The PDK used here is ASAP7 with modified .lib files: the timing, capacitance and power values were changed, while the .lef, .gds and wire RC files are unchanged. All results below are for the modified .lib, and differ from what the original PDK gives.

## src/rtl/fir_pkg.sv

```systemverilog
// Shared types and constants for the nibble-serial FIR host: FSM encoding,
// datapath widths and the PE frame length.
package fir_pkg;

  localparam int NIB_W        = 4;
  localparam int X_W          = 8;
  localparam int Y_W          = 16;
  localparam int PE_FRAME_LEN = 5;

  typedef enum logic [2:0] {
    IDLE = 3'd0,
    STRB = 3'd1,
    P0   = 3'd2,
    P1   = 3'd3,
    P2   = 3'd4,
    P3   = 3'd5,
    GAP  = 3'd6
  } state_t;

  function automatic logic [NIB_W-1:0] nib_sel(input logic [Y_W-1:0] v, input logic [1:0] idx);
    return v[idx*NIB_W +: NIB_W];
  endfunction

endpackage

```

## src/rtl/fir_nib_host_if.sv

```systemverilog
// Host-side streaming bus of fir_nib_host: sample input, result output and
// the flush / overrun status lines.
interface fir_nib_host_if;

  logic [fir_pkg::X_W-1:0] x_data;
  logic                    x_valid;
  logic                    x_ready;
  logic [fir_pkg::Y_W-1:0] bias;
  logic                    flush;
  logic [fir_pkg::Y_W-1:0] y_data;
  logic                    y_valid;
  logic                    y_ready;
  logic                    overrun;

  modport master (
    output x_data, x_valid, bias, flush, y_ready,
    input  x_ready, y_data, y_valid, overrun
  );

  modport slave (
    input  x_data, x_valid, bias, flush, y_ready,
    output x_ready, y_data, y_valid, overrun
  );

endinterface

```

## src/rtl/fir_nib_deser.sv

```systemverilog
// Collects four Yout nibbles (low first) into a 16-bit result and publishes it
// on a held valid/ready port; a result arriving while the port is blocked is dropped.
module fir_nib_deser
  import fir_pkg::*;
(
  input  logic             clk,
  input  logic             nReset,
  input  logic             cap_en,
  input  logic             pub_en,
  input  logic [NIB_W-1:0] yout,
  input  logic             y_ready,
  output logic [Y_W-1:0]   y_data,
  output logic             y_valid,
  output logic             overrun
);

  // Three history stages; the fourth (top) nibble is taken straight from yout.
  logic [NIB_W-1:0] stage_reg [0:2];
  logic [Y_W-1:0]   candidate;

  generate
    for (genvar gi = 0; gi < 3; gi++) begin : g_stage
      always_ff @(posedge clk or negedge nReset) begin
        if (!nReset) begin
          stage_reg[gi] <= '0;
        end else if (cap_en) begin
          if (gi == 2) stage_reg[gi] <= yout;
          else         stage_reg[gi] <= stage_reg[gi+1];
        end
      end
    end
  endgenerate

  assign candidate = {yout, stage_reg[2], stage_reg[1], stage_reg[0]};

  always_ff @(posedge clk or negedge nReset) begin
    if (!nReset) begin
      y_data  <= '0;
      y_valid <= 1'b0;
      overrun <= 1'b0;
    end else if (pub_en) begin
      if (!y_valid || y_ready) begin
        y_data  <= candidate;
        y_valid <= 1'b1;
      end else begin
        overrun <= 1'b1;
      end
    end else if (y_ready) begin
      y_valid <= 1'b0;
    end
  end

endmodule

```

## src/rtl/fir_nib_host.sv

```systemverilog
// Host end of the nibble-serial FIR chain: frames parallel samples onto Rdy/Xin/Yin
// and reassembles Yout results. Define FIR_NIB_HOST_CHK_EN to add the Vld timing checker (proto_err).
module fir_nib_host
  import fir_pkg::*;
#(
  parameter int LAT_FRAMES = 2,
  parameter int PER_MIN    = 5
) (
  input  logic             clk,
  input  logic             nReset,
  fir_nib_host_if.slave    bus,
  output logic             Rdy,
  output logic [NIB_W-1:0] Xin,
  output logic [NIB_W-1:0] Yin,
  input  logic [NIB_W-1:0] Yout,
  input  logic             Vld
`ifdef FIR_NIB_HOST_CHK_EN
  , output logic           proto_err
`endif
);

  localparam int               CNT_W    = $clog2(LAT_FRAMES + 1);
  localparam logic [CNT_W-1:0] LAT_C    = CNT_W'(LAT_FRAMES);
  localparam int               GAP_LEN  = PER_MIN - PE_FRAME_LEN;
  localparam logic [3:0]       GAP_LAST = 4'(GAP_LEN - 1);

  state_t           state_reg, state_next;
  logic [X_W-1:0]   x_lat_reg;
  logic [Y_W-1:0]   b_lat_reg;
  logic             flush_frame_reg;
  logic [CNT_W-1:0] pending_reg;
  logic [CNT_W-1:0] prime_reg;
  logic [3:0]       gap_cnt_reg;
  logic             x_ready_reg;
  logic             accept;
  logic             start_flush;
  logic             cap_en;
  logic             pub_en;

  always_ff @(posedge clk or negedge nReset) begin
    if (!nReset) state_reg <= IDLE;
    else         state_reg <= state_next;
  end

  always_comb begin
    state_next  = state_reg;
    accept      = 1'b0;
    start_flush = 1'b0;
    case (state_reg)
      IDLE: begin
        if (bus.x_valid && x_ready_reg) begin
          accept     = 1'b1;
          state_next = STRB;
        end else if (bus.flush && pending_reg != '0) begin
          start_flush = 1'b1;
          state_next  = STRB;
        end
      end
      STRB:    state_next = P0;
      P0:      state_next = P1;
      P1:      state_next = P2;
      P2:      state_next = P3;
      P3:      state_next = (GAP_LEN > 0) ? GAP : IDLE;
      GAP:     if (gap_cnt_reg == GAP_LAST) state_next = IDLE;
      default: state_next = IDLE;
    endcase
  end

  // Frame bookkeeping: pending counts real samples still owed a result,
  // prime counts frames already through the chain since reset.
  always_ff @(posedge clk or negedge nReset) begin
    if (!nReset) begin
      x_lat_reg       <= '0;
      b_lat_reg       <= '0;
      flush_frame_reg <= 1'b0;
      pending_reg     <= '0;
      prime_reg       <= '0;
      gap_cnt_reg     <= '0;
    end else begin
      if (accept) begin
        x_lat_reg       <= bus.x_data;
        b_lat_reg       <= bus.bias;
        flush_frame_reg <= 1'b0;
      end else if (start_flush) begin
        x_lat_reg       <= '0;
        b_lat_reg       <= '0;
        flush_frame_reg <= 1'b1;
      end
      if (state_reg == STRB && !flush_frame_reg && pending_reg < LAT_C)
        pending_reg <= pending_reg + 1'b1;
      else if (state_reg == P3 && flush_frame_reg && pending_reg != '0)
        pending_reg <= pending_reg - 1'b1;
      if (state_reg == P3 && prime_reg < LAT_C)
        prime_reg <= prime_reg + 1'b1;
      gap_cnt_reg <= (state_reg == GAP) ? gap_cnt_reg + 4'd1 : 4'd0;
    end
  end

  // Outputs are registered from the next state so they line up with the state itself.
  always_ff @(posedge clk or negedge nReset) begin
    if (!nReset) begin
      Rdy         <= 1'b0;
      Xin         <= '0;
      Yin         <= '0;
      x_ready_reg <= 1'b0;
    end else begin
      Rdy         <= (state_next == STRB);
      x_ready_reg <= (state_next == IDLE);
      case (state_next)
        P0: begin Xin <= x_lat_reg[3:0]; Yin <= nib_sel(b_lat_reg, 2'd0); end
        P1: begin Xin <= x_lat_reg[7:4]; Yin <= nib_sel(b_lat_reg, 2'd1); end
        P2: begin Xin <= '0;             Yin <= nib_sel(b_lat_reg, 2'd2); end
        P3: begin Xin <= '0;             Yin <= nib_sel(b_lat_reg, 2'd3); end
        default: begin Xin <= '0; Yin <= '0; end
      endcase
    end
  end

  assign bus.x_ready = x_ready_reg;
  assign cap_en      = (state_reg == P0) || (state_reg == P1) ||
                       (state_reg == P2) || (state_reg == P3);
  assign pub_en      = (state_reg == P3) && (prime_reg >= LAT_C);

  fir_nib_deser u_deser (
    .clk     (clk),
    .nReset  (nReset),
    .cap_en  (cap_en),
    .pub_en  (pub_en),
    .yout    (Yout),
    .y_ready (bus.y_ready),
    .y_data  (bus.y_data),
    .y_valid (bus.y_valid),
    .overrun (bus.overrun)
  );

`ifdef FIR_NIB_HOST_CHK_EN
  logic [2:0] vld_cnt_reg;
  logic       proto_err_reg;

  // vld_cnt_reg holds the number of cycles since the last Rdy, 0 when idle.
  always_ff @(posedge clk or negedge nReset) begin
    if (!nReset) begin
      vld_cnt_reg   <= '0;
      proto_err_reg <= 1'b0;
    end else begin
      if (Rdy)
        vld_cnt_reg <= 3'd1;
      else if (vld_cnt_reg != 3'd0 && vld_cnt_reg != 3'(PE_FRAME_LEN))
        vld_cnt_reg <= vld_cnt_reg + 3'd1;
      else
        vld_cnt_reg <= 3'd0;
      if (Vld != (vld_cnt_reg == 3'(PE_FRAME_LEN)))
        proto_err_reg <= 1'b1;
    end
  end

  assign proto_err = proto_err_reg;
`else
  logic unused_vld;
  assign unused_vld = Vld;
`endif

endmodule

```

## src/flat_wrapper.sv

```systemverilog
// flat-port wrapper written by rule: the top's interface ports become plain ports
module fir_nib_host_flat import fir_pkg::*;
#(
  parameter int LAT_FRAMES = 2,
  parameter int PER_MIN    = 5
)
  (clk, nReset, Rdy, Xin, Yin, Yout, Vld, bus_x_data, bus_x_valid, bus_bias, bus_flush, bus_y_ready, bus_x_ready, bus_y_data, bus_y_valid, bus_overrun);
  fir_nib_host_if bus_i ();
  input  logic clk;
  input  logic nReset;
  output logic Rdy;
  output logic [NIB_W-1:0] Xin;
  output logic [NIB_W-1:0] Yin;
  input  logic [NIB_W-1:0] Yout;
  input  logic Vld;
  input wire logic [$bits(bus_i.x_data)-1:0] bus_x_data;
  input wire logic [$bits(bus_i.x_valid)-1:0] bus_x_valid;
  input wire logic [$bits(bus_i.bias)-1:0] bus_bias;
  input wire logic [$bits(bus_i.flush)-1:0] bus_flush;
  input wire logic [$bits(bus_i.y_ready)-1:0] bus_y_ready;
  output wire logic [$bits(bus_i.x_ready)-1:0] bus_x_ready;
  output wire logic [$bits(bus_i.y_data)-1:0] bus_y_data;
  output wire logic [$bits(bus_i.y_valid)-1:0] bus_y_valid;
  output wire logic [$bits(bus_i.overrun)-1:0] bus_overrun;
  assign bus_i.x_data = bus_x_data;
  assign bus_i.x_valid = bus_x_valid;
  assign bus_i.bias = bus_bias;
  assign bus_i.flush = bus_flush;
  assign bus_i.y_ready = bus_y_ready;
  assign bus_x_ready = bus_i.x_ready;
  assign bus_y_data = bus_i.y_data;
  assign bus_y_valid = bus_i.y_valid;
  assign bus_overrun = bus_i.overrun;
  fir_nib_host #(.LAT_FRAMES(LAT_FRAMES), .PER_MIN(PER_MIN)) u_core (.clk(clk), .nReset(nReset), .bus(bus_i), .Rdy(Rdy), .Xin(Xin), .Yin(Yin), .Yout(Yout), .Vld(Vld));
endmodule
```

## config.mk

```make
export PLATFORM = asap7
export DESIGN_NAME = fir_nib_host_flat
export DESIGN_NICKNAME = d
export VERILOG_FILES = /design/src/rtl/fir_pkg.sv /design/src/rtl/fir_nib_host_if.sv /design/src/rtl/fir_nib_deser.sv /design/src/rtl/fir_nib_host.sv /design/src/flat_wrapper.sv
export SDC_FILE = /design/constraint.sdc
export NUM_CORES = 1
export LEC_CHECK = 0
export ABC_CLOCK_PERIOD_IN_PS = 440
export BUFFER_PORTS_ARGS = -buffer_cell BUFx4_ASAP7_75t_R
export CORE_ASPECT_RATIO = 0.5
export CORE_MARGIN = 3
export CORE_UTILIZATION = 24
export CORNER = TC
export DETAILED_ROUTE_END_ITERATION = 10
export GPL_TIMING_DRIVEN = 0
export PLACE_DENSITY = 0.48
export SLEW_MARGIN = 20
export SYNTH_ARGS = -nofsm -noshare
export SYNTH_HDL_FRONTEND = slang
export SYNTH_SLANG_ARGS = --single-unit
export TC_NLDM_LIB_FILES = /design/modified/asap7sc7p5t_AO_RVT_TT_nldm_211120.lib /design/modified/asap7sc7p5t_INVBUF_RVT_TT_nldm_220122.lib /design/modified/asap7sc7p5t_OA_RVT_TT_nldm_211120.lib /design/modified/asap7sc7p5t_SIMPLE_RVT_TT_nldm_211120.lib /design/modified/asap7sc7p5t_SEQ_RVT_TT_nldm_220123.lib
```

## constraint.sdc

```tcl
# times in ps, capacitances in fF
create_clock -name clk -period 440 [get_ports clk]
set_input_delay 88 -clock clk [delete_from_list [all_inputs] [get_ports clk]]
set_output_delay 88 -clock clk [all_outputs]
set_load 1 [all_outputs]
```

## asap7_excerpts/config.mk

```make
# Some lines of asap7/config.mk
# The design's config.mk overrides what is set with ?=.
export DONT_USE_CELLS          = *x1p*_ASAP7* *xp*_ASAP7*
export DONT_USE_CELLS          += SDF* ICG*
export IO_PLACER_H             ?= M4
export IO_PLACER_V             ?= M5
export PLACE_DENSITY ?= 0.60
export MIN_ROUTING_LAYER       ?= M2
export MIN_CLK_ROUTING_LAYER   ?= M4
export MAX_ROUTING_LAYER       ?= M7
```

## asap7_excerpts/tech.lef

```lef
# Some lines of asap7/lef/asap7_tech_1x_201209.lef
LAYER M1
  TYPE ROUTING ;
  DIRECTION VERTICAL ;
  PITCH 0.036 ;
  WIDTH 0.018 ;
END M1
LAYER M2
  TYPE ROUTING ;
  DIRECTION HORIZONTAL ;
  WIDTH 0.018 ;
  PITCH 0.045 0.036 ;
END M2
LAYER M3
  TYPE ROUTING ;
  DIRECTION VERTICAL ;
  PITCH 0.036 ;
  WIDTH 0.018 ;
END M3
LAYER M4
  TYPE ROUTING ;
  DIRECTION HORIZONTAL ;
  PITCH 0.048 ;
  WIDTH 0.024 ;
END M4
LAYER M5
  TYPE ROUTING ;
  DIRECTION VERTICAL ;
  PITCH 0.048 ;
  WIDTH 0.024 ;
END M5
LAYER M6
  TYPE ROUTING ;
  DIRECTION HORIZONTAL ;
  PITCH 0.064 ;
  WIDTH 0.032 ;
END M6
LAYER M7
  TYPE ROUTING ;
  DIRECTION VERTICAL ;
  PITCH 0.064 ;
  WIDTH 0.032 ;
  TYPE ROUTING ;
  DIRECTION VERTICAL ;
END M7
# Some lines of asap7/lef/asap7sc7p5t_28_R_1x_220121a.lef
SITE asap7sc7p5t
  CLASS CORE ;
  SIZE 0.054 BY 0.270 ;
END asap7sc7p5t
```

## asap7_excerpts/setRC.tcl

```tcl
# Some lines of asap7/setRC.tcl
# kohm/um and fF/um, for estimates until the routed wires are extracted.
set_layer_rc -layer M2 -resistance 4.62311E-02 -capacitance 1.84542E-01
set_layer_rc -layer M3 -resistance 3.63251E-02 -capacitance 1.53955E-01
set_layer_rc -layer M4 -resistance 2.03083E-02 -capacitance 1.89434E-01
set_layer_rc -layer M5 -resistance 1.93005E-02 -capacitance 1.71593E-01
set_layer_rc -layer M6 -resistance 1.18619E-02 -capacitance 1.76146E-01
set_layer_rc -layer M7 -resistance 1.25311E-02 -capacitance 1.47030E-01
set_wire_rc -signal -resistance 3.23151E-02 -capacitance 1.73323E-01
set_wire_rc -clock -resistance 5.13971E-02 -capacitance 1.44549E-01
```

## asap7_excerpts/modified/cells.lib

```liberty
/* modified .lib (not the original values) */
/* An excerpt, not the whole library; the values are the modified ones that the flow read. It holds,
   for a selection of cell families, the type with the most instances after synthesis (run 1). Some
   cells of the worst setup path after layout (run 1) are included. Delay tables are given for some
   arcs of that path, cut to the rows and columns near its slews and loads. Where several tables fit
   an arc's edges, the slowest sets its delay; tables that set no delay on this path are left out.
   Further tables are examples, with their first few index points only. Units and nominal
   conditions, the same in each file, are given once. Other cells, attributes and tables are
   omitted. */
/* /design/modified/asap7sc7p5t_AO_RVT_TT_nldm_211120.lib (modified) */
library (asap7sc7p5t_AO_RVT_TT_nldm_211120) {
  delay_model : table_lookup;
  capacitive_load_unit (1,ff);
  leakage_power_unit : "1pW";
  time_unit : "1ps";
  voltage_unit : "1V";
  input_threshold_pct_fall : 50;
  input_threshold_pct_rise : 50;
  nom_voltage : 0.7;
  output_threshold_pct_fall : 50;
  output_threshold_pct_rise : 50;
  slew_lower_threshold_pct_fall : 10;
  slew_lower_threshold_pct_rise : 10;
  slew_upper_threshold_pct_fall : 90;
  slew_upper_threshold_pct_rise : 90;
  lu_table_template (delay_template_7x7_x1) {
    variable_1 : input_net_transition;
    variable_2 : total_output_net_capacitance;
  }
  power_lut_template (power_template_7x7_x1) {
    variable_1 : input_transition_time;
    variable_2 : total_output_net_capacitance;
  }
  cell (AO32x1_ASAP7_75t_R) {
    area : 0.11664;
    leakage_power () {
      value : 107.053;
    }
    pin (Y) {
      direction : output;
      function : "(A1 * A2 * A3) + (B1 * B2)";
      max_capacitance : 46.08;
      internal_power () {
        related_pin : "B2";
        when : "(!A1 * !A2 * !A3 * B1)";
        rise_power (power_template_7x7_x1) {
          index_1 ("5, 10");
          index_2 ("0.72, 1.44");
          values ( \
            "0.0688311, 0.0713275", \
            "0.06714, 0.0696076" \
          );
        }
      }
    }
    pin (A1) {
      direction : input;
      capacitance : 0.512447;
    }
    pin (A2) {
      direction : input;
      capacitance : 0.425209;
    }
    pin (A3) {
      direction : input;
      capacitance : 0.474634;
    }
    pin (B1) {
      direction : input;
      capacitance : 0.451912;
    }
    pin (B2) {
      direction : input;
      capacitance : 0.409156;
    }
  }
  cell (AOI21x1_ASAP7_75t_R) {
    area : 0.11664;
    pin (Y) {
      direction : output;
      function : "(!A1 * !B) + (!A2 * !B)";
      max_capacitance : 23.04;
      timing () {
        related_pin : "B";
        timing_sense : negative_unate;
        timing_type : combinational;
        when : "(A1 * !A2)";
        cell_rise (delay_template_7x7_x1) {
          index_1 ("10, 20");
          index_2 ("0.36, 0.72");
          values ( \
            "9.99556, 11.4015", \
            "12.6848, 14.4342" \
          );
        }
      }
    }
    pin (A1) {
      direction : input;
      capacitance : 1.13477;
    }
    pin (A2) {
      direction : input;
      capacitance : 0.982555;
    }
    pin (B) {
      direction : input;
      capacitance : 1.15706;
    }
  }
}
/* /design/modified/asap7sc7p5t_INVBUF_RVT_TT_nldm_220122.lib (modified) */
library (asap7sc7p5t_INVBUF_RVT_TT_nldm_211120) {
  lu_table_template (delay_template_7x7_x1) {
    variable_1 : input_net_transition;
    variable_2 : total_output_net_capacitance;
  }
  cell (BUFx2_ASAP7_75t_R) {
    area : 0.0729;
    leakage_power () {
      value : 79.1271;
    }
    pin (Y) {
      direction : output;
      function : "A";
      max_capacitance : 92.16;
    }
    pin (A) {
      direction : input;
      capacitance : 0.59305;
    }
  }
  cell (BUFx6f_ASAP7_75t_R) {
    area : 0.1458;
    pin (Y) {
      direction : output;
      function : "A";
      max_capacitance : 184.32;
      timing () {
        related_pin : "A";
        timing_sense : positive_unate;
        timing_type : combinational;
        cell_fall (delay_template_7x7_x1) {
          index_1 ("40, 80, 160");
          index_2 ("5.76, 11.52, 23.04");
          values ( \
            "42.9233, 48.5764, 58.3792", \
            "55.2643, 61.1533, 71.2099", \
            "72.0015, 78.4405, 88.9526" \
          );
        }
      }
    }
    pin (A) {
      direction : input;
      capacitance : 1.33519;
    }
  }
  cell (INVx1_ASAP7_75t_R) {
    area : 0.04374;
    leakage_power () {
      value : 44.5082;
    }
    pin (Y) {
      direction : output;
      function : "!A";
      max_capacitance : 46.08;
      timing () {
        related_pin : "A";
        timing_sense : negative_unate;
        timing_type : combinational;
        cell_rise (delay_template_7x7_x1) {
          index_1 ("5, 10");
          index_2 ("0.72, 1.44");
          values ( \
            "8.35765, 11.9079", \
            "10.5262, 14.0552" \
          );
        }
      }
    }
    pin (A) {
      direction : input;
      capacitance : 0.843102;
    }
  }
}
/* /design/modified/asap7sc7p5t_OA_RVT_TT_nldm_211120.lib (modified) */
library (asap7sc7p5t_OA_RVT_TT_nldm_211120) {
  lu_table_template (delay_template_7x7_x1) {
    variable_1 : input_net_transition;
    variable_2 : total_output_net_capacitance;
  }
  cell (OAI22x1_ASAP7_75t_R) {
    area : 0.1458;
    leakage_power () {
      value : 110.845;
    }
    pin (Y) {
      direction : output;
      function : "(!A1 * !A2) + (!B1 * !B2)";
      max_capacitance : 46.08;
      timing () {
        related_pin : "A1";
        timing_sense : negative_unate;
        timing_type : combinational;
        cell_rise (delay_template_7x7_x1) {
          index_1 ("5, 10");
          index_2 ("0.72, 1.44");
          values ( \
            "10.3241, 13.2796", \
            "11.5696, 14.5339" \
          );
        }
      }
    }
    pin (A1) {
      direction : input;
      capacitance : 1.14519;
    }
    pin (A2) {
      direction : input;
      capacitance : 1.29277;
    }
    pin (B1) {
      direction : input;
      capacitance : 1.04726;
    }
    pin (B2) {
      direction : input;
      capacitance : 1.20032;
    }
  }
}
/* /design/modified/asap7sc7p5t_SIMPLE_RVT_TT_nldm_211120.lib (modified) */
library (asap7sc7p5t_SIMPLE_RVT_TT_nldm_211120) {
  lu_table_template (delay_template_7x7_x1) {
    variable_1 : input_net_transition;
    variable_2 : total_output_net_capacitance;
  }
  power_lut_template (power_template_7x7_x1) {
    variable_1 : input_transition_time;
    variable_2 : total_output_net_capacitance;
  }
  cell (AND2x2_ASAP7_75t_R) {
    area : 0.08748;
    leakage_power () {
      value : 136.305;
    }
    pin (Y) {
      direction : output;
      function : "(A * B)";
      max_capacitance : 92.16;
      timing () {
        related_pin : "B";
        timing_sense : positive_unate;
        timing_type : combinational;
        cell_fall (delay_template_7x7_x1) {
          index_1 ("20, 40, 80");
          index_2 ("1.44, 2.88");
          values ( \
            "26.3223, 29.661", \
            "33.2992, 36.7538", \
            "43.1261, 46.8064" \
          );
        }
      }
      internal_power () {
        related_pin : "B";
        rise_power (power_template_7x7_x1) {
          index_1 ("5, 10, 20");
          index_2 ("1.44, 2.88");
          values ( \
            "0.120817, 0.126287", \
            "0.118483, 0.123893", \
            "0.11428, 0.117419" \
          );
        }
      }
    }
    pin (A) {
      direction : input;
      capacitance : 0.579991;
    }
    pin (B) {
      direction : input;
      capacitance : 0.631586;
    }
  }
  cell (NAND2x1_ASAP7_75t_R) {
    area : 0.08748;
    leakage_power () {
      value : 97.622;
    }
    pin (Y) {
      direction : output;
      function : "(!A) + (!B)";
      max_capacitance : 46.08;
      timing () {
        related_pin : "A";
        timing_sense : negative_unate;
        timing_type : combinational;
        cell_rise (delay_template_7x7_x1) {
          index_1 ("5, 10, 20");
          index_2 ("0.72, 1.44, 2.88");
          values ( \
            "15.877, 20.4122, 29.2579", \
            "18.5015, 23.1856, 32.0018", \
            "24.0986, 28.6944, 37.6198" \
          );
        }
      }
    }
    pin (A) {
      direction : input;
      capacitance : 1.11891;
    }
    pin (B) {
      direction : input;
      capacitance : 1.11907;
    }
  }
  cell (NOR2x1_ASAP7_75t_R) {
    area : 0.08748;
    leakage_power () {
      value : 76.3184;
    }
    pin (Y) {
      direction : output;
      function : "(!A * !B)";
      max_capacitance : 46.08;
    }
    pin (A) {
      direction : input;
      capacitance : 1.02139;
    }
    pin (B) {
      direction : input;
      capacitance : 1.03752;
    }
  }
  cell (NOR2x2_ASAP7_75t_R) {
    area : 0.1458;
    pin (Y) {
      direction : output;
      function : "(!A * !B)";
      max_capacitance : 92.16;
      timing () {
        related_pin : "A";
        timing_sense : negative_unate;
        timing_type : combinational;
        cell_fall (delay_template_7x7_x1) {
          index_1 ("80, 160");
          index_2 ("1.44, 2.88, 5.76");
          values ( \
            "31.5692, 38.042, 49.0565", \
            "42.7508, 51.646, 66.4782" \
          );
        }
      }
    }
    pin (A) {
      direction : input;
      capacitance : 1.96941;
    }
    pin (B) {
      direction : input;
      capacitance : 2.09185;
    }
  }
  cell (OR3x1_ASAP7_75t_R) {
    area : 0.08748;
    leakage_power () {
      value : 111.629;
    }
    pin (Y) {
      direction : output;
      function : "(A) + (B) + (C)";
      max_capacitance : 46.08;
    }
    pin (A) {
      direction : input;
      capacitance : 0.733471;
    }
    pin (B) {
      direction : input;
      capacitance : 0.685797;
    }
    pin (C) {
      direction : input;
      capacitance : 0.686152;
    }
  }
  cell (OR5x2_ASAP7_75t_R) {
    area : 0.13122;
    pin (Y) {
      direction : output;
      function : "(A) + (B) + (C) + (D) + (E)";
      max_capacitance : 92.16;
      timing () {
        related_pin : "E";
        timing_sense : positive_unate;
        timing_type : combinational;
        cell_fall (delay_template_7x7_x1) {
          index_1 ("40, 80, 160");
          index_2 ("5.76, 11.52");
          values ( \
            "119.652, 140.249", \
            "128.173, 148.813", \
            "140.023, 161.097" \
          );
        }
      }
    }
    pin (A) {
      direction : input;
      capacitance : 0.64121;
    }
    pin (B) {
      direction : input;
      capacitance : 0.582153;
    }
    pin (C) {
      direction : input;
      capacitance : 0.579866;
    }
    pin (D) {
      direction : input;
      capacitance : 0.581748;
    }
    pin (E) {
      direction : input;
      capacitance : 0.627679;
    }
  }
  cell (TIEHIx1_ASAP7_75t_R) {
    area : 0.04374;
    leakage_power () {
      value : 0.68393;
    }
    pin (H) {
      direction : output;
      function : "1";
    }
  }
  cell (XNOR2x2_ASAP7_75t_R) {
    area : 0.16038;
    leakage_power () {
      value : 219.979;
    }
    pin (Y) {
      direction : output;
      function : "(A * B) + (!A * !B)";
      max_capacitance : 92.16;
      timing () {
        related_pin : "A";
        timing_sense : positive_unate;
        timing_type : combinational;
        when : "B";
        cell_rise (delay_template_7x7_x1) {
          index_1 ("5, 10");
          index_2 ("1.44, 2.88, 5.76");
          values ( \
            "31.0583, 36.2998, 45.3012", \
            "32.6959, 37.9367, 46.9399" \
          );
        }
      }
    }
    pin (A) {
      direction : input;
      capacitance : 0.992108;
    }
    pin (B) {
      direction : input;
      capacitance : 0.959155;
    }
  }
}
/* /design/modified/asap7sc7p5t_SEQ_RVT_TT_nldm_220123.lib (modified) */
library (asap7sc7p5t_SEQ_RVT_TT_nldm_220123) {
  lu_table_template (delay_template_7x7) {
    variable_1 : input_net_transition;
    variable_2 : total_output_net_capacitance;
  }
  power_lut_template (passive_power_template_7x1) {
    variable_1 : input_transition_time;
  }
  cell (DFFASRHQNx1_ASAP7_75t_R) {
    area : 0.37908;
    leakage_power () {
      value : 213.531;
    }
    pin (QN) {
      direction : output;
      function : "IQN";
      max_capacitance : 46.08;
      timing () {
        related_pin : "CLK";
        timing_sense : non_unate;
        timing_type : rising_edge;
        cell_rise (delay_template_7x7) {
          index_1 ("20, 40");
          index_2 ("2.88, 5.76");
          values ( \
            "105.141, 126.296", \
            "113.502, 134.663" \
          );
        }
      }
    }
    pin (CLK) {
      direction : input;
      capacitance : 0.430496;
      internal_power () {
        when : "(!D * !RESETN * !SETN * !QN)";
        rise_power (passive_power_template_7x1) {
          index_1 ("5, 10, 20");
          values ( \
            "0.162879, 0.161106, 0.158129" \
          );
        }
      }
    }
    pin (D) {
      direction : input;
      capacitance : 0.522361;
    }
    pin (RESETN) {
      direction : input;
      capacitance : 0.688005;
    }
    pin (SETN) {
      direction : input;
      capacitance : 1.00389;
    }
    ff (IQN,IQNN) {
      clear : "!SETN";
      clocked_on : "CLK";
      next_state : "!D";
      preset : "!RESETN";
    }
  }
}
```

# results with the modified .lib
# Yosys cells after proc, flatten, opt, wreduce, memory -nomap -nowiden
# Cells that the tools add are included.
# Widths: inputs -> output; s select.
# op_classes
n_addsub	4
n_lt_le_gt_ge	3
n_eq_ne	13
mux	23
bitwise	1
n_reduce_logical	23
# ops
op	n
$mux 16	2
$pmux 3 s6	1
$mux 8	2
$pmux 4 s4	1
$eq 3x3->1 const B	5
$eq 3x2->1 const B	4
$mux 1	10
$mux 3	3
$logic_and 1x1->1	8
$pmux 4 s2	1
$reduce_bool 2->1	4
$eq 3x1->1 const B	2
$logic_not 3->1	2
$reduce_and 2->1	3
$add 2x1->2 const B	2
$add 4x1->4 const B	1
$eq 4x4->1 const B	1
$logic_or 1x1->1	4
$lt 2x2->1 const B	2
$mux 2	2
$mux 4	1
$ge 2x2->1 const B	1
$logic_not 1->1	2
$ne 2x2->1 const B	1
2 further kinds	2
# totals
regBits	76
out_inout_bits	28

# Logic depth before layout (Yosys ltp)
# Gate-level depths: netlist (run 1).
# depth
word_depth	7
depth_mapped	6
mapped_depth_nobuf	5

# By module
# From an unflattened synthesis (run 1), not the netlist that was laid out.
# unflattened
hier_cells	319
area_unflattened_um2	50.126
# modules_own_cells
module	instances	cells_per_inst	area_per_inst_um2
fir_nib_host	1	193	30.370
fir_nib_deser	1	126	19.756

# Worst setup path before layout (run 1)
# OpenSTA, ideal clock, no wires.
# synth_timing
kind	register to register
from	register u_core.u_deser.y_valid
to	register u_core.u_deser.y_data[10]
setup_time_ps	40.9
arrival_ps	345.7
t_required_ps	399.1
setup_slack_ps	53.4
stages_incl_launch_ff	6
cell_sequence	DFFASRHQNx1 NOR2x2 OR5x2 BUFx6f AND2x2 AOI21x1
# synth_between
elab_chain_cells	3
# synth_lines
element	line_no	text
from (decl)	fir_nib_deser.sv:13	output logic y_valid,
from (signal assigned)	fir_nib_deser.sv:39	y_valid <= 1'b0;
from (signal assigned)	fir_nib_deser.sv:44	y_valid <= 1'b1;
from (signal assigned)	fir_nib_deser.sv:49	y_valid <= 1'b0;
$logic_not 1->1	fir_nib_deser.sv:42	if (!y_valid || y_ready) begin
$logic_or 1x1->1	fir_nib_deser.sv:42	
$reduce_and 2->1 (no source line)	n/a	
to (signal assigned)	fir_nib_deser.sv:43	y_data <= candidate;
to (decl)	fir_nib_deser.sv:12	output logic [Y_W-1:0] y_data,
# Every way passes these cells.
# A chain may end at the register's enable or synchronous reset.

# Worst setup path in the final report (run 1)
# layout_timing
from	register u_core.u_deser.y_valid
to	register u_core.u_deser.y_data[11]
# The elaborated chain is that of the path after synthesis.

# The excerpt's cells in the synthesized netlist (run 1)
# synth_cells_by_type
cell	n	area_um2
DFFASRHQNx1	76	28.810
INVx1	56	2.449
AND2x2	34	2.974
AO32x1	24	2.799
AOI21x1	22	2.566
NAND2x1	11	0.962
BUFx2	9	0.656
OAI22x1	8	1.166
NOR2x1	5	0.437
OR3x1	4	0.350
BUFx6f	3	0.437
XNOR2x2	2	0.321
NOR2x2	2	0.292
OR5x2	1	0.131
TIEHIx1	1	0.044
other types (15)	48	4.943
all cells	306	49.339

# Slew, load and delay along the final worst setup path (run 1)
# Extracted parasitics: loads include the wires, and delays are computed at the effective capacitance, not at the whole load.
# layout_launch
kind	register to register
launch_clock_arrival_ps	97.7
# layout_arcs
cell	pins	edge_in_out	wire_delay_in_ps	input_slew_ps	load_fF	arc_delay_ps	t_out_ps
DFFASRHQNx1	CLK to QN	rise to rise	0.0	36.3	5.02	127.4	225.0
NOR2x2	A to Y	rise to fall	0.6	89.1	2.91	39.6	265.3
OR5x2	E to Y	fall to fall	0.3	40.8	6.94	123.6	389.2
BUFx6f	A to Y	fall to fall	1.1	66.1	7.79	52.5	442.8
AND2x2	B to Y	fall to fall	1.7	24.1	1.22	27.2	471.7
AOI21x1	B to Y	fall to rise	0.1	10.9	0.69	11.5	483.4
# layout_capture
arrival_ps	483.4
t_required_ps	510.2
setup_slack_ps	26.8

# results with the modified .lib
==> results.toml, run 1 <==
[status]
outcome = "finished, final reports clean"

[setup_path]
crit_end = "u_core.u_deser.y_data[11]"
setup.worst_path.end_class = "register"
slowest_delay_ps = 127
worstSetupStartpoint = "u_core.u_deser.y_valid"
arrival_ps = 483
reg2regPathDepth = 5
worstSetupStartpointType = "register"
path_cells = "NOR2x2, OR5x2, BUFx6f, AND2x2, AOI21x1"
r2r_end = "u_core.u_deser.y_data[11]"
crit_slowest_cell = "DFFASRHQNx1"
crit_fanout = 10
rrSetupSlack_ps = 27
r2r-start = "u_core.u_deser.y_valid"
worstSetupPathType = "register to register"
cp.required_ps = 510

[timing]
fin_crit_ps = 413
slew_viol_final = 0
fin_setup_tns_ps = 0
slew_headroom = 0.466
skew_ps = 7.50
finalHoldViolations = 0
setup_ws_ps = 26.8
period_share = 0.939
setup_viol = 0
rsz0062_at_grt = "no"
worst_pin_slew_ps = 171
fmax_mhz = 2420

[drt]
wl_per_cell_um = 2.15
wl_m2_um = 460
wl_m3_um = 530
drtIter0Drc = 49
avgViaCountPerCell = 6.05
drc = 0
m4_length_um = 63
vias = 3224
drt_pre_antenna_iters = 4
ant_nets = 0
drt_wl_total_mm = 1.15

[finish]
seq_area_um2 = 28.8
most-common-layout-cells = "DFFASRHQNx1, TIEHIx1, BUFx4, INVx1, AND2x2"
layout.nets = 490
synthToLayoutAreaGrowth_pct = 28.9
final_util = 0.323
diodes = 0
layout-drive-gt1-share = 0.321
final_cells = 533
fillers = 946
multi_input_area_um2 = 16.6

[flow_run]
maxCapViolations = 0

[clock_tree]
worstSkewPairLatency_ps = 99
cts_max_level = 3
clock-sinks = 76
clk_path_buf_depth = 2
cts_made_buffers = 9
cts_tree = "built"
ctsRootBufferMaster = "BUFx4"
postCtsSetupBuffers = 0
cts.clk_slew.worst_paths_ps = 36

[logic_synthesis]
syn_area_um2 = 49.3
ys.flop_type = "DFFASRHQNx1"
synthCells = 306
ys_seq_elements = 76
yosys_warnings = 1
synth_area_per_cell_um2 = 0.161
ys_seq_area_frac = 0.584
async_flop_share = 1.00
yosysUniqueCellTypes = 30

[floorplanning]
die_y_um = 16.1
core_area_um2 = 197
initial_core_util = 0.251
die_x_um = 26.3
num_rows = 36
die_area_um2 = 424
ios = 62

[power]
p_per_area_nw_per_um2 = 11400
p_switching_uw = 334
netSwitchingFraction = 0.461
pwr-share-seq = 0.318
leakagePower_uw = 0.0325
p_clk_frac = 0.201
irDropWorstVdd_mv = 3.00
power.share.combinational = 0.481
p_int_uw = 391

[global_route]
grt_pass1_vias = 3120
overflow = 0
grt_usage = 0.0331
grt_pass1_wl_mm = 1.78
grt_start_max_net_pins = 77

[place]
port_buffers = 60
finalWeightedCongestion = 0.501
dp_hpwl_um = 871
dp_slack_ps = 26.3
place_inst = 513

[min_path]
hold_path_class = "input port to asynchronous set/reset pin"
[cells in the mapped netlist (2+ instances only)]
library cell  number  area share
DFFASRHQNx1       76        0.58
NOR2x1             5      0.0089
XNOR2x2            2      0.0065
OAI21x1            4      0.0095
INVx1             56       0.050
OA21x2             3      0.0062
NAND2x1           11       0.020
AO32x1            24       0.057
NOR2x2             2      0.0059
XOR2x2             2      0.0065
BUFx3              3      0.0053
AND2x2            34       0.060
AO22x1             4       0.011
BUFx6f             3      0.0089
BUFx2              9       0.013
AO21x1            14       0.025
AOI21x1           22       0.052
OA211x2            3      0.0071
OAI22x1            8       0.024
OR3x1              4      0.0071
AND3x1             6       0.011
OR2x2              3      0.0053
[routing by layer]
layer  part of all wire  vias to the layer above  track usage
M1                    -                     1238            -
M2                 0.40                     1813       0.0682
M3                 0.46                      111       0.0620
M4                0.055                       62       0.0152
M5                0.079                        0       0.0172
M6                    0                        0            0
M7                    0                        -            0
[cell families after synthesis]
family | after synthesis | synth area share
compound gates | 83 | 0.194
flops | 76 | 0.584
buf+inv | 72 | 0.0783
simple gates | 70 | 0.130
xor+xnor | 4 | 0.0130
other cells | 1 | 0.000887
[power by group through the flow]
| stage | registers [uW] | logic, uW | clock network, uW |
|---|---|---|---|
| after floorplan | 228 | 258 | 0 |
| after global placement | 236 | 352 | 0 |
| after detailed placement | 236 | 354 | 0 |
| after CTS | 232 | 355 | 149 |
| after global routing | 237 | 377 | 155 |
| final | 231 | 349 | 146 |
[worst min-delay path by stage]
| stage | slack (ps) | cells after the start | from | to |
|---|---|---|---|---|
| floorplan | 56 | 0 | nReset | u_core.Rdy |
| global placement | 83 | 1 | u_core.u_deser.candidate[0] | u_core.u_deser.y_data[0] |
| detailed placement | 82 | 1 | u_core.u_deser.candidate[0] | u_core.u_deser.y_data[0] |
| CTS | 0.5 | 2 | bus_y_ready | u_core.u_deser.y_valid |
| global route | 3 | 2 | bus_bias[3] | u_core.b_lat_reg[3] |
| finish | 11 | 2 | nReset | u_core.u_deser.y_data[13] |
[repair_timing]
| action | 4_1_cts | 5_1_grt |
|---|---|---|
| gates resized for setup | 0 | 0 |
| hold buffers | 0 | 2 |
| hold endpoints to repair | 0 | 23 |
[critical path: cells and delay by family (launching register included)]
family                 cells  cell delay, ps
AOI/OAI and AO/OA          1              12
buffers and inverters      1              52
DFF                        1             127
and+or+nand+nor            3             190
[layout make-up]
type | instances | area share
Tie cell | 76 | 0.0523
Tap cell | 72 | 0.0330
Sequential cell | 76 | 0.453
Buffer | 15 | 0.0213
Multi-Input combinational cell | 157 | 0.261
Clock inverter | 4 | 0.00435
Clock buffer | 12 | 0.0268
Inverter | 57 | 0.0394
Timing Repair Buffer | 64 | 0.109
[per-stage QoR]
stage	area [um^2]	power, uW	hold slack (ps)
after floorplan	52.6	486	56.3
after detailed placement	60.8	590	82.0
after CTS	62.8	736	0.470
final	63.6	725	11.1
after global routing	63.6	769	3.49
after global placement	60.8	588	82.6
Power figures use the tool's default switching activity.
==> run 2, diff against run 1 <==
Settings changed: ABC_CLOCK_PERIOD_IN_PS 440 to 400, CTS_BUF_LIST set to BUFx8_ASAP7_75t_R, GPL_TIMING_DRIVEN 0 to 1.
Clock period 440 ps to 400 ps, I/O delays scaled along.
# results with the modified .lib
==> run 2 against run 1 <==
Against the previous run:
- sequential share of layout area increased by 0.82 points
- largest power group unchanged
- critical endpoint is now u_core.u_deser.y_data[14]
- clock-buffer cell count decreased by 3
- die area unchanged
- power increased by 8.1%
==> results.toml, run 2 (same netlist as run 1, synthesis figures left out) <==
[place]
dp_slack_ps = 14.4
dp_hpwl_um = 850
place_area_um2 = 60.5
finalWeightedCongestion = 0.510
port_buffers = 60

[drt]
m4_length_um = 77
ant_nets = 0
drt_wl_total_mm = 1.13
drt_pre_antenna_iters = 4
wl_per_cell_um = 2.16
vias = 3223
wl_m3_um = 512
drtIter0Drc = 87
drc = 0
avgViaCountPerCell = 6.15
wl_m2_um = 449

[setup_path]
worstSetupPathType = "register to register"
setup.worst_path.end_class = "register"
crit_slowest_cell = "OR5x2"
arrival_ps = 458
crit_fanout = 16
path_cells = "INVx2, OR5x2, OR2x2, OA21x2"
worstSetupStartpointType = "register"
cp.required_ps = 477
worstSetupStartpoint = "u_core.state_reg[1]"
r2r-start = "u_core.state_reg[1]"
slowest_delay_ps = 141

[clock_tree]
cts_tree = "built"
clock-sinks = 76
cts.clk_slew.worst_paths_ps = 24
ctsRootBufferMaster = "BUFx8"
cts_made_buffers = 9
cts_resized = 0
worstSkewPairLatency_ps = 82
postCtsSetupBuffers = 0
clk_path_buf_depth = 2
cts_max_level = 3
cts_hold_buf = 0

[finish]
synthToLayoutAreaGrowth_pct = 26.6
seq_area_um2 = 28.8
layout.nets = 481
fillers = 944
most-common-layout-cells = "DFFASRHQNx1, TIEHIx1, BUFx4, INVx1, AND2x2"
fin_area_um2 = 62.5
multi_input_area_um2 = 16.6
layout-drive-gt1-share = 0.301
diodes = 0

[floorplanning]
core_area_um2 = 197
die_area_um2 = 424
die_y_um = 16.1
die_x_um = 26.3
num_rows = 36
ios = 62
initial_core_util = 0.251

[min_path]
hold_path_class = "input port to asynchronous set/reset pin"

[timing]
worst_pin_slew_ps = 200
fin_setup_tns_ps = 0
period_share = 0.953
skew_ps = 5.14
rsz0062_at_grt = "no"
fmax_mhz = 2620
setup_ws_ps = 18.8
slew_headroom = 0.374
fin_crit_ps = 381
setup_viol = 0
slew_viol_final = 0
finalHoldViolations = 0

[global_route]
grt_pass1_vias = 2968
grt_pass1_wl_mm = 1.73
grt_start_max_net_pins = 54
grt_usage = 0.0324
overflow = 0

[power]
p_per_area_nw_per_um2 = 12500
irDropWorstVdd_mv = 3.27
leakagePower_uw = 0.0314

[status]
outcome = "finished, final reports clean"

[flow_run]
maxCapViolations = 0
## run 2: layer usage
layer	GRT usage	part of all wire	vias to the layer above
M7	0	0	-
M6	0	0	0
M5	0.0176	0.081	0
M4	0.0149	0.068	63
M3	0.0590	0.45	130
M2	0.0679	0.40	1810
M1	-	-	1220
## run 2: through the flow
stage | utilization | std cells | hold WS (ps) | total power, uW
floorplan | - | 381 | 48.3 | 534
global placement | 0.308 | 508 | 81.9 | 642
detailed placement | 0.308 | 508 | 82.0 | 644
CTS | 0.317 | 524 | 13.3 | 798
global route | 0.317 | 524 | 11.8 | 829
finish | 0.317 | 524 | 7.20 | 784
## run 2: power by group
part,internal [uW],switching (uW)
registers,190,67.3
clock network,72.6,79.3
logic,160,215
## run 2: path summary, 6_finish.rpt
path,endpoint,slack [ps],depth (start not counted)
hold reg to reg,u_core.u_deser.y_data[3],77,1
min in group clk,u_core.u_deser.y_valid,16,2
setup reg to reg,u_core.u_deser.y_data[14],19,4
setup / recovery,u_core.u_deser.y_data[14],19,4
max in group asynchronous,u_core.u_deser.candidate[9],244,2
hold / removal,u_core.u_deser.y_data[13],7,1
## run 2: final cells by class
type                       count  share of cell area
tap                           72              0.0336
clock buffer                   9              0.0252
clock inverter                 7             0.00583
timing repair buffer          70               0.115
tie                           76              0.0532
inverter                      57              0.0401
sequential                    76               0.461
multi-input combinational    157               0.266
## run 2: worst max-delay path: cells and delay by family (launching register included)
kind            cells  cell delay (ps)
flops               1              118
simple gates        2              209
buf+inv             1               26
compound gates      1               20
==> run 3, diff against run 2 <==
Settings changed: BUFFER_PORTS_ARGS -buffer_cell BUFx4_ASAP7_75t_R to -buffer_cell BUFx2_ASAP7_75t_R, HOLD_SLACK_MARGIN set to 8.0, SYNTH_HIERARCHICAL set to 1, SYNTH_MINIMUM_KEEP_SIZE set to 0.
# results with the modified .lib
==> run 3 against run 2 <==
Against the previous run:
- hold slack better by 7.8 ps
- area after synthesis up 1.6%
- clock skew down 0.62 ps
- critical path type unchanged
- critical endpoint is now u_core/Xin[1]
==> results.toml, run 3 <==
[global_route]
grt_start_max_net_pins = 39
grt_pass1_vias = 3213
grt_pass1_wl_mm = 1.77
grt_usage = 0.0331
overflow = 0

[status]
outcome = "finished, final reports clean"

[logic_synthesis]
netlist_top_cells_count = "DFFASRHQNx1, INVx1, AO32x1"
yosys_warnings = 34
ys.flop_type = "DFFASRHQNx1"
yosysUniqueCellTypes = 27
async_flop_share = 1.00
synth_area_per_cell_um2 = 0.157
synthCells = 319
ys_seq_area_frac = 0.575
synth_top_area_share = 0.575
ys_seq_elements = 76
ys_top_cells_by_area = "DFFASRHQNx1, AO32x1, INVx1"
syn_area_um2 = 50.1
yosys.area.top_type = "DFFASRHQNx1"
synth_most_common_cell = "DFFASRHQNx1"

[timing]
skew_ps = 4.52
slew_viol_final = 0
rsz0062_at_grt = "no"
fin_crit_ps = 383
period_share = 0.959
fmax_mhz = 2610
slew_headroom = 0.461
setup_viol = 0
worst_pin_slew_ps = 172
finalHoldViolations = 0

[drt]
drt_pre_antenna_iters = 4
wl_m3_um = 545
ant_nets = 0
drt_wl_total_mm = 1.16
vias = 3417
wl_m2_um = 431
m4_length_um = 89
drtIter0Drc = 92
wl_per_cell_um = 2.13
avgViaCountPerCell = 6.29
drc = 0

[clock_tree]
cts_tree = "built"
clk_path_buf_depth = 2
cts.clk_slew.worst_paths_ps = 23
cts_made_buffers = 9
clock-sinks = 76
cts_max_level = 3
cts_resized = 0
worstSkewPairLatency_ps = 83
ctsRootBufferMaster = "BUFx8"

[flow_run]
maxCapViolations = 0

[place]
place_inst = 525
port_buffers = 60
finalWeightedCongestion = 0.525
dp_hpwl_um = 854

[setup_path]
cp.required_ps = 458
worstSetupPathType = "register to register"
arrival_ps = 441
worstSetupStartpointType = "register"
crit_fanout = 11
setup.worst_path.end_class = "register"

[power]
netSwitchingFraction = 0.463
leakagePower_uw = 0.0304
p_clk_frac = 0.189
p_per_area_nw_per_um2 = 12700
p_int_uw = 424
irDropWorstVdd_mv = 2.66
total_power_uw = 791
power.share.combinational = 0.458
pwr-share-seq = 0.353
p_switching_uw = 366

[floorplanning]
ios = 62
die_x_um = 26.4
die_area_um2 = 429
initial_core_util = 0.253
die_y_um = 16.2
core_area_um2 = 198
num_rows = 36

[finish]
synthToLayoutAreaGrowth_pct = 23.8
fillers = 963
most-common-layout-cells = "DFFASRHQNx1, TIEHIx1, INVx1, BUFx2, AO32x1"
layout-drive-gt1-share = 0.299
layout.nets = 501
diodes = 0
final_cells = 543

[min_path]
hold_path_class = "input port to register"
[run 3: cell types whose count changed in the layout (fill, tap and decap cells not counted), sizes merged, moves of 4 or more]
cell	delta
AND2	-25
OA211	+19
AOI21	-9
INV	+10
AO22	-4
OA21	+7
NAND2	+8
BUF	+12
[run 3: layer usage]
| layer | GRT usage | vias up | part of all wire |
|---|---|---|---|
| M1 | - | 1289 | - |
| M2 | 0.0637 | 1910 | 0.37 |
| M3 | 0.0634 | 168 | 0.47 |
| M4 | 0.0175 | 50 | 0.077 |
| M5 | 0.0180 | 0 | 0.076 |
| M6 | 0 | 0 | 0 |
| M7 | 0 | - | 0 |
[run 3: cells by family after synthesis]
family | synth area share
and+or+nand+nor | 0.0864
DFF | 0.575
xor gates and xnor gates | 0.00640
AOI/OAI and AO/OA | 0.232
buffers and inverters | 0.0986
other | 0.00175
[run 3: cell type report]
class | instances | area (um^2) | area share
Inverter | 68 | 3.00 | 0.0484
Timing Repair Buffer | 82 | 6.65 | 0.107
Multi-Input combinational cell | 154 | 16.3 | 0.263
Tap cell | 72 | 2.10 | 0.0338
Tie cell | 76 | 3.32 | 0.0536
Clock buffer | 9 | 1.57 | 0.0254
Clock inverter | 6 | 0.292 | 0.00470
Sequential cell | 76 | 28.8 | 0.464
[run 3: path summary, 6_finish.rpt]
| kind | depth (start not counted) | to | from | slack, ps |
|---|---|---|---|---|
| min in group asynchronous | 2 | u_core/x_lat_reg[7] | nReset | 26 |
| worst min-delay path | 2 | u_core/x_lat_reg[5] | bus_x_data[5] | 15 |
| worst max-delay path | 6 | u_core/Xin[1] | u_core/state_reg[0] | 17 |
| max in group asynchronous | 3 | u_core/u_deser/y_data[7] | nReset | 226 |
| worst max register to register | 6 | u_core/Xin[1] | u_core/state_reg[0] | 17 |
| worst min register to register | 1 | u_core/u_deser/y_data[1] | u_core/u_deser/y_data[1] | 83 |
[run 3: power by group through the flow]
| stage | combinational [uW] | sequential, uW | clock [uW] |
|---|---|---|---|
| 4_1_cts | 363 | 283 | 153 |
| 3_5_place_dp | 361 | 286 | 0 |
| 3_3_place_gp | 360 | 286 | 0 |
| 2_1_floorplan | 282 | 273 | 0 |
| 6_report | 362 | 279 | 149 |
| 5_1_grt | 391 | 286 | 159 |
[run 3: metrics by stage]
step	setup TNS [ps]	worst slack (ps)	area [um^2]	util	hold WS [ps]
2_1_floorplan	-430	-26.9	53.4	-	48.3
3_3_place_gp	0	24.3	59.9	0.302	84.1
3_5_place_dp	0	22.8	59.9	0.302	83.7
4_1_cts	0	9.60	61.8	0.312	11.2
5_1_grt	0	4.59	62.0	0.313	9.92
6_report	0	16.6	62.0	0.313	15.0
[run 3: repair_timing]
action	4_1_cts	5_1_grt
hold buffers	1	0
setup endpoints to repair	0	1
setup buffers	0	2
endpoints found under the hold margin	19	0
[run 3: critical path, stage by stage, from the launching register on]
cell	delay (ps)
DFFASRHQNx1	113
BUFx6f	54
INVx1	37
NAND2x1	53
BUFx3	56
OAI22x1	16
AND2x2	27
